**config.mk**
```make
export PLATFORM = asap7
export DESIGN_NAME = rom_read_arbiter
export DESIGN_NICKNAME = d
export VERILOG_FILES = /design/src/rtl/rom_read_arbiter.sv
export SDC_FILE = /design/constraint.sdc
export NUM_CORES = 1
export LEC_CHECK = 0
export CORE_ASPECT_RATIO = 0.8
export CORE_MARGIN = 2.5
export CORE_UTILIZATION = 25
export CORNER = BC
export CTS_CLUSTER_DIAMETER = 15
export CTS_CLUSTER_SIZE = 20
export DETAILED_ROUTE_END_ITERATION = 8
export DONT_BUFFER_PORTS = 1
export SETUP_SLACK_MARGIN = 10.0
export SLEW_MARGIN = 20
export SYNTH_ARGS = -nofsm -noshare
export SYNTH_HDL_FRONTEND = slang
export SYNTH_SLANG_ARGS = --single-unit
```
**constraint.sdc**
```tcl
# times in ps, capacitances in fF
create_clock -name clk -period 353 [get_ports clk]
set_input_delay 52.95 -clock clk [delete_from_list [all_inputs] [get_ports clk]]
set_output_delay 52.95 -clock clk [all_outputs]
set_load 3 [all_outputs]
```
**src/rtl/rom_read_arbiter.sv**
```systemverilog
// Two-requester arbiter in front of a single-port registered-output ROM.
// Optional build macro: ROM_ARB_FIXED_PRIO_EN (requester 0 always wins contests).
module rom_read_arbiter #(
  parameter int ADDR_W = 3,
  parameter int DATA_W = 4
) (
  input  logic                clk,
  input  logic                rst,
  input  logic [1:0]          req_valid,
  input  logic [2*ADDR_W-1:0] req_addr,
  output logic [1:0]          req_ready,
  output logic [1:0]          rsp_valid,
  output logic [DATA_W-1:0]   rsp_data,
  input  logic [1:0]          rsp_ready,
  output logic                busy,
  output logic                rom_en,
  output logic [ADDR_W-1:0]   rom_addr,
  input  logic [DATA_W-1:0]   rom_val
);

  typedef enum logic [1:0] {IDLE, READ, CAPT, RESP} state_t;

  state_t              state;
  state_t              state_next;
  logic [ADDR_W-1:0]   addr_q;
  logic                owner;
  logic                last_grant;
  logic [1:0]          grant;
  logic                accept;

  // Grant is only ever offered in IDLE, and only to a requester that is asking.
  always_comb begin
    grant = 2'b00;
    if (state == IDLE) begin
      case (req_valid)
        2'b01:   grant = 2'b01;
        2'b10:   grant = 2'b10;
        2'b11: begin
`ifdef ROM_ARB_FIXED_PRIO_EN
          grant = 2'b01;
`else
          grant = last_grant ? 2'b01 : 2'b10;
`endif
        end
        default: grant = 2'b00;
      endcase
    end
  end

  assign req_ready = grant;
  assign accept    = |grant;
  assign busy      = (state != IDLE);
  assign rom_en    = (state == READ);
  assign rom_addr  = addr_q;

  always_comb begin
    state_next = state;
    case (state)
      IDLE:    if (accept) state_next = READ;
      READ:    state_next = CAPT;
      CAPT:    state_next = RESP;
      RESP:    if (rsp_ready[owner]) state_next = IDLE;
      default: state_next = IDLE;
    endcase
  end

  // rom_val is only defined the cycle after en, which is exactly CAPT.
  always_ff @(posedge clk or posedge rst) begin
    if (rst) begin
      state      <= IDLE;
      addr_q     <= '0;
      owner      <= 1'b0;
      last_grant <= 1'b1;
      rsp_valid  <= 2'b00;
      rsp_data   <= '0;
    end else begin
      state <= state_next;
      if (accept) begin
        addr_q     <= grant[1] ? req_addr[2*ADDR_W-1:ADDR_W] : req_addr[ADDR_W-1:0];
        owner      <= grant[1];
        last_grant <= grant[1];
      end
      if (state == CAPT) begin
        rsp_data  <= rom_val;
        rsp_valid <= owner ? 2'b10 : 2'b01;
      end
      if (state == RESP && rsp_ready[owner]) begin
        rsp_valid <= 2'b00;
      end
    end
  end

endmodule

```
==> flow_metrics.py, run 1 <==
metrics = {
    "sta": {
        "finClkSkew_ps": 1.53,
        "post-route-period-util": 0.674,
        "fin_setup_tns_ps": 0,
        "rsz0062_at_grt": "false",
        "setup_slack_ps": 115,
        "fmax_ghz": 4.20,
        "finalSetupViolCount": 0,
        "slew_viol_final": 0,
        "slew-limit-headroom": 0.610,
        "hold_viol_final": 0,
        "fin_crit_ps": 238,
        "tightest_slew_ps": 125,
    },
    "min_path": {
        "hp-start": "req_addr[3]",
        "hold_class": "primary input to register",
    },
    "logic_synthesis": {
        "avgSynthCellArea_um2": 0.145,
        "yosysSeqAreaShare": 0.515,
        "synth.distinct_cells": 20,
        "syn-cell-area_um2": 9.56,
        "synthTopCellsByCount": "DFFASRHQNx1 (13), INVx1 (13), AO21x1 (7), OA21x2 (6)",
        "yosys_warnings": 1,
        "synth_ff_type": "DFFASRHQNx1",
        "synthArstFlopShare": 1.00,
        "yosys-top-cells-area": "DFFASRHQNx1 (52%), AO21x1 (6.4%), OA21x2 (6.4%)",
        "syn-instance-count": 66,
        "synth_top_area_frac": 0.515,
        "synth_top_area_cell": "DFFASRHQNx1",
        "ys_ff_latch": 13,
    },
    "floorplan": {
        "ios": 29,
        "fp.dieH_um": 10.5,
        "die_width_um": 11.9,
        "die_area_um2": 125,
        "start_util": 0.272,
        "num_rows": 19,
        "coreArea_um2": 35.2,
    },
    "power": {
        "ir_drop_mv": 4.57,
        "powerDensity_nw_per_um2": 25700,
        "p_leak_nw": 4.72,
    },
    "route": {
        "drc": 0,
        "ant_nets": 0,
        "routed_wl_um": 234,
        "wl_m4_um": 35,
        "via_per_inst": 5.17,
        "vias": 610,
        "drtPass1Iterations": 2,
        "drt_iter0_markers": 11,
        "m2Wirelength_um": 65,
        "wl_m3_um": 81,
        "avgRoutedWirePerCell_um": 1.98,
    },
    "final_layout": {
        "drive_above_1_share": 0.263,
        "areaGrowthSynthToFinish_pct": 18.1,
        "antenna_cells": 0,
        "nets": 97,
    },
    "clocking": {
        "cts_hold_buf": 0,
        "cts_tree": "built",
        "clk_latency_ps": 30,
        "cts_buffers": 3,
        "cts_setup_buffers": 0,
        "ctsHtreeMaxLevel": 1,
        "clock-root-buffer": "BUFx2",
        "cts_buffer_depth": 2,
        "cts.repair.resized": 0,
        "clk_pin_slew_worst_paths_ps": 17,
        "cts_sinks": 13,
    },
    "worst_setup_path": {
        "cp-end-kind": "primary output",
        "reg2reg_depth": 5,
        "reg2reg_slack_ps": 145,
        "r2r-end": "rom_addr[1]",
        "arrival_ps": 185,
        "r2r-start": "state[0]",
        "crit_required_ps": 300,
        "crit_end": "req_ready[0]",
        "setup.worst_path.start": "state[0]",
        "path_max_fanout": 11,
        "start_kind": "register",
        "worstSetupPathType": "register to primary output",
    },
    "placed_design": {
        "post-dp-hpwl_um": 194,
        "pre_cts_ws_ps": 146,
        "place.gp.congestion": 0.480,
        "io_buffer_count": 0,
    },
    "job": {
        "maxCapViolCount": 0,
    },
    "global_route": {
        "overflow": 0,
        "grt_max_degree": 14,
        "grt_pass1_wl_um": 331,
        "grt_pass1_vias": 598,
        "grt_usage": 0.0228,
    },
    "run_status": {
        "status": "completed",
    },
}
critical path, cell delays in order, from the launching register on:
cell and delay [ps]:
DFFASRHQNx1 69, AND2x4 21, INVx3 8, AOI211x1 55
through the flow:
| step | utilization | power, mW | hold slack (ps) | instance area [µm²] | cells |
|---|---|---|---|---|---|
| 2_1_floorplan | - | 0.250 | 40.5 | 10.1 | 78 |
| 3_3_place_gp | 0.313 | 0.261 | 42.2 | 11.0 | 114 |
| 3_5_place_dp | 0.313 | 0.261 | 42.3 | 11.0 | 114 |
| 4_1_cts | 0.321 | 0.294 | 23.0 | 11.3 | 118 |
| 5_1_grt | 0.321 | 0.303 | 21.1 | 11.3 | 118 |
| 6_report | 0.321 | 0.290 | 24.0 | 11.3 | 118 |
cell type report:
type                            instances  area, µm²
Tie cell                               13      0.569
Inverter                               15      0.729
Fill cell                             186       23.9
Sequential cell                        13       4.93
Multi-Input combinational cell         35       3.67
Clock buffer                            4      0.292
Tap cell                               38       1.11
kinds of logic after synthesis:
| kind of cell | synth area share |
|---|---|
| other cells | 0.00457 |
| simple gates | 0.131 |
| buf+inv | 0.0960 |
| compound gates | 0.253 |
| flops | 0.515 |
worst min path at each step:
stage | end | cells past startpoint
5_1_grt | rom_addr[0] | 1
6_report | rom_addr[0] | 1
4_1_cts | rom_addr[0] | 1
3_3_place_gp | last_grant | 1
3_5_place_dp | last_grant | 1
2_1_floorplan | last_grant | 1
cell usage in the layout (no fill, tap or decap):
cell / count
NOR2x1: 4
AO21x1: 7
AND2x4: 1
AND2x2: 4
INVx3: 1
NAND2x1: 1
OAI21x1: 2
AOI21x1: 1
NAND2x2: 1
OA22x2: 3
OA21x2: 6
DFFASRHQNx1: 13
AO32x1: 2
AOI211x1: 1
INVx4: 1
OR3x1: 2
INVx1: 13
TIEHIx1: 13
BUFx2: 4
report_power, final:
part	switching [mW]	total, mW	internal (mW)	leakage [nW]
clock network	0.0172	0.0323	0.0151	0.174
registers	0.0229	0.122	0.0991	1.56
logic	0.0747	0.136	0.0611	2.98
metal layers:
layer | global-route usage | part of all wire
M7 | 0 | 0
M6 | 0 | 0
M5 | 0.0314 | 0.22
M4 | 0.0228 | 0.15
M3 | 0.0316 | 0.35
M2 | 0.0322 | 0.28
sequential cells by signal (all words and copies together), names as in the netlist:
signal      cells
owner           1
rsp_data        4
state           2
last_grant      1
rom_addr        3
rsp_valid       2
Power figures use the tool's default switching activity.
==> run 2: changes to the inputs <==
--- a/config.mk
+++ b/config.mk
@@ -5,6 +5,7 @@
 export SDC_FILE = /design/constraint.sdc
 export NUM_CORES = 1
 export LEC_CHECK = 0
+export ABC_AREA = 1
 export CORE_ASPECT_RATIO = 0.8
 export CORE_MARGIN = 2.5
 export CORE_UTILIZATION = 25
==> constraint.sdc (replaced) <==
# times in ps, capacitances in fF
create_clock -name clk -period 230 [get_ports clk]
set_input_delay 34.5 -clock clk [delete_from_list [all_inputs] [get_ports clk]]
set_output_delay 34.5 -clock clk [all_outputs]
set_load 3 [all_outputs]
==> run 2 against run 1 <==
  * Clock power rose by 59%
  * Global-route usage about the same
  * Non-clock buffer count unchanged
  * Via count rose by 11%
  * Wire length increased by 1.7%
  * Clock skew rose by 0.33 ps
  * Core utilization shrank 0.54 points
  * Die area rose by 5.7%
  * Worst hold slack worse by 21 ps
  * Sequential share of layout area shrank 3.4 points
  * Critical path type unchanged
  * Critical endpoint is now req_ready[1]
  * Largest cell class unchanged
  * Largest power group unchanged
==> flow_metrics.py, run 2 <==
metrics = {
    "worst_setup_path": {
        "worstSetupPathType": "register to primary output",
        "reg2reg_slack_ps": 63,
        "start_kind": "register",
        "setup.worst_path.start": "state[0]",
        "slowest_delay_ps": 66,
        "r2r-end": "rsp_data[2]",
        "cp-end-kind": "primary output",
        "r2r-start": "state[0]",
        "path_max_fanout": 6,
        "cp_cell_sequence": "NAND2x2 > AOI21x1",
        "crit_required_ps": 196,
        "reg2reg_depth": 4,
        "arrival_ps": 157,
        "slowest_stage": "DFFASRHQNx1",
    },
    "logic_synthesis": {
        "synth.most_common_cell": "INVx1",
        "synth.distinct_cells": 15,
        "avgSynthCellArea_um2": 0.132,
        "synth_ff_type": "DFFASRHQNx1",
        "synth_comb_area_leader": "compound AO/OA/AOI/OAI gates",
        "synthArstFlopShare": 1.00,
        "yosys-top-cells-area": "DFFASRHQNx1 (47%), OAI21x1 (9.9%), INVx1 (8.3%)",
        "yosys_warnings": 1,
        "synthTopCellsByCount": "INVx1 (20), DFFASRHQNx1 (13), OAI21x1 (9)",
        "yosysSeqAreaShare": 0.467,
        "synthXorXnorAreaFrac": 0,
        "ys_ff_latch": 13,
        "syn-cell-area_um2": 10.6,
        "synthSimpleGateAreaFrac": 0.186,
        "synth_top_area_cell": "DFFASRHQNx1",
        "synth_compound_area_frac": 0.227,
        "synth_top_area_frac": 0.467,
        "synth_fa_ha_area_frac": 0,
        "syn-instance-count": 80,
    },
    "clocking": {
        "cts_sinks": 13,
        "cts.repair.resized": 0,
        "clk_pin_slew_worst_paths_ps": 18,
        "cts_setup_buffers": 0,
        "ctsHtreeMaxLevel": 1,
        "cts_tree": "built",
        "clock-root-buffer": "BUFx2",
        "cts_buffer_depth": 2,
        "clk_latency_ps": 31,
        "cts_hold_buf": 0,
        "cts_buffers": 3,
    },
    "power": {
        "intPower_mw": 0.248,
        "p_seq_frac": 0.404,
        "p_leak_nw": 4.65,
        "ir_drop_mv": 5.31,
        "switchingPower_mw": 0.232,
        "p_clk_frac": 0.107,
        "powerDensity_nw_per_um2": 39200,
        "swShare": 0.483,
        "p_comb_frac": 0.489,
    },
    "sta": {
        "fin_setup_tns_ps": 0,
        "post-route-period-util": 0.835,
        "slew_viol_final": 0,
        "fin_crit_ps": 192,
        "hold_slack_ps": 3.16,
        "finClkSkew_ps": 1.87,
        "tightest_slew_ps": 83.3,
        "finalSetupViolCount": 0,
        "hold_viol_final": 0,
        "fmax_ghz": 5.21,
        "slew-limit-headroom": 0.740,
        "rsz0062_at_grt": "false",
    },
    "placed_design": {
        "io_buffer_count": 0,
        "place.gp.congestion": 0.517,
        "post-dp-hpwl_um": 205,
    },
    "final_layout": {
        "drive_above_1_share": 0.0745,
        "antenna_cells": 0,
        "layout_common_cells": "INVx1 (20), DFFASRHQNx1 (13), TIEHIx1 (13)",
        "regMostFlops": "rsp_data",
        "areaGrowthSynthToFinish_pct": 16.0,
        "final_common_cell": "INVx1",
        "n_fill_cell": 208,
        "largest_register_ff_count": 4,
        "nets": 111,
    },
    "route": {
        "vias": 676,
        "drt_iter0_markers": 17,
        "drc": 0,
        "via_per_inst": 5.04,
        "drtPass1Iterations": 3,
        "routed_wl_um": 238,
        "ant_nets": 0,
        "avgRoutedWirePerCell_um": 1.78,
    },
    "global_route": {
        "grt_use_m4": 0.0322,
        "grt_usage": 0.0229,
        "grt_pass1_wl_um": 364,
        "grt_pass1_vias": 663,
        "use_m3": 0.0283,
        "grt.busiest_layer": "M2",
        "overflow": 0,
        "grt_use_m2": 0.0473,
        "grt_max_degree": 14,
    },
    "floorplan": {
        "die_width_um": 12.3,
        "num_rows": 20,
        "start_util": 0.272,
        "fp.dieH_um": 10.8,
        "ios": 29,
        "coreArea_um2": 38.8,
        "die_area_um2": 133,
    },
    "min_path": {
        "worstHoldEndpoint": "rsp_data[2]",
        "hold_class": "primary input to register",
        "min_delay_path_depth": 1,
        "hp-start": "rom_val[2]",
    },
    "job": {
        "maxCapViolCount": 0,
    },
    "run_status": {
        "status": "completed",
    },
}
-- run 2: cell types whose count changed after synthesis, moves of 4 or more --
| cell | before | now |
|---|---|---|
| AOI21x1 | 1 | 7 |
| OAI21x1 | 2 | 9 |
| AND2x2 | 4 | 0 |
| OA21x2 | 6 | 0 |
| INVx1 | 13 | 20 |
| NAND2x1 | 1 | 7 |
-- run 2: metrics by stage --
stage	cell area, µm²	util	instances	power, mW	worst slack, ps
2_1_floorplan	11.1	-	92	0.429	93.9
3_3_place_gp	12.0	0.308	130	0.435	68.2
3_5_place_dp	12.0	0.308	130	0.437	66.6
4_1_cts	12.2	0.316	134	0.489	37.1
5_1_grt	12.2	0.316	134	0.506	32.2
6_report	12.2	0.316	134	0.480	38.0
-- run 2: kinds of logic after synthesis --
| family | Yosys count |
|---|---|
| AOI/OAI and AO/OA | 22 |
| and+or+nand+nor | 21 |
| buffers and inverters | 23 |
| DFF | 13 |
| other | 1 |
-- run 2: routing by layer --
layer / vias up / wire length, µm / part of all wire
M1: 257 / - / -
M5: 0 / 16 / 0.067
M6: 0 / 0 / 0
M4: 11 / 55 / 0.23
M3: 51 / 72 / 0.30
M2: 357 / 93 / 0.39
M7: - / 0 / 0
-- run 2: worst max path at each step --
| stage | endpoint | slack [ps] |
|---|---|---|
| after floorplan | rsp_data[0] | 94 |
| after global placement | rsp_data[0] | 68 |
| after detailed placement | rsp_data[0] | 67 |
| after CTS | req_ready[1] | 37 |
| after global routing | req_ready[1] | 32 |
| final | req_ready[1] | 38 |
-- run 2: cell type report --
class	instances	area (µm²)	share of cell area
inverter	21	0.933	0.0762
tie	13	0.569	0.0464
tap	40	1.17	0.0952
clock buffer	4	0.292	0.0238
sequential	13	4.93	0.402
multi-input combinational	43	4.36	0.356
-- run 2: critical path, delay by kind of cell (launching register included) --
kind	cells	cell delay [ps]
AO/OA/AOI/OAI	1	29
AND/OR/NAND/NOR	1	29
flip-flops	1	66
-- run 2: power groups by stage --
stage          combinational [mW]  clock, mW  sequential, mW
4_1_cts                     0.241     0.0532           0.195
2_1_floorplan               0.252          0           0.178
3_5_place_dp                0.240          0           0.197
5_1_grt                     0.252     0.0557           0.198
3_3_place_gp                0.239          0           0.196
6_report                    0.235     0.0514           0.194
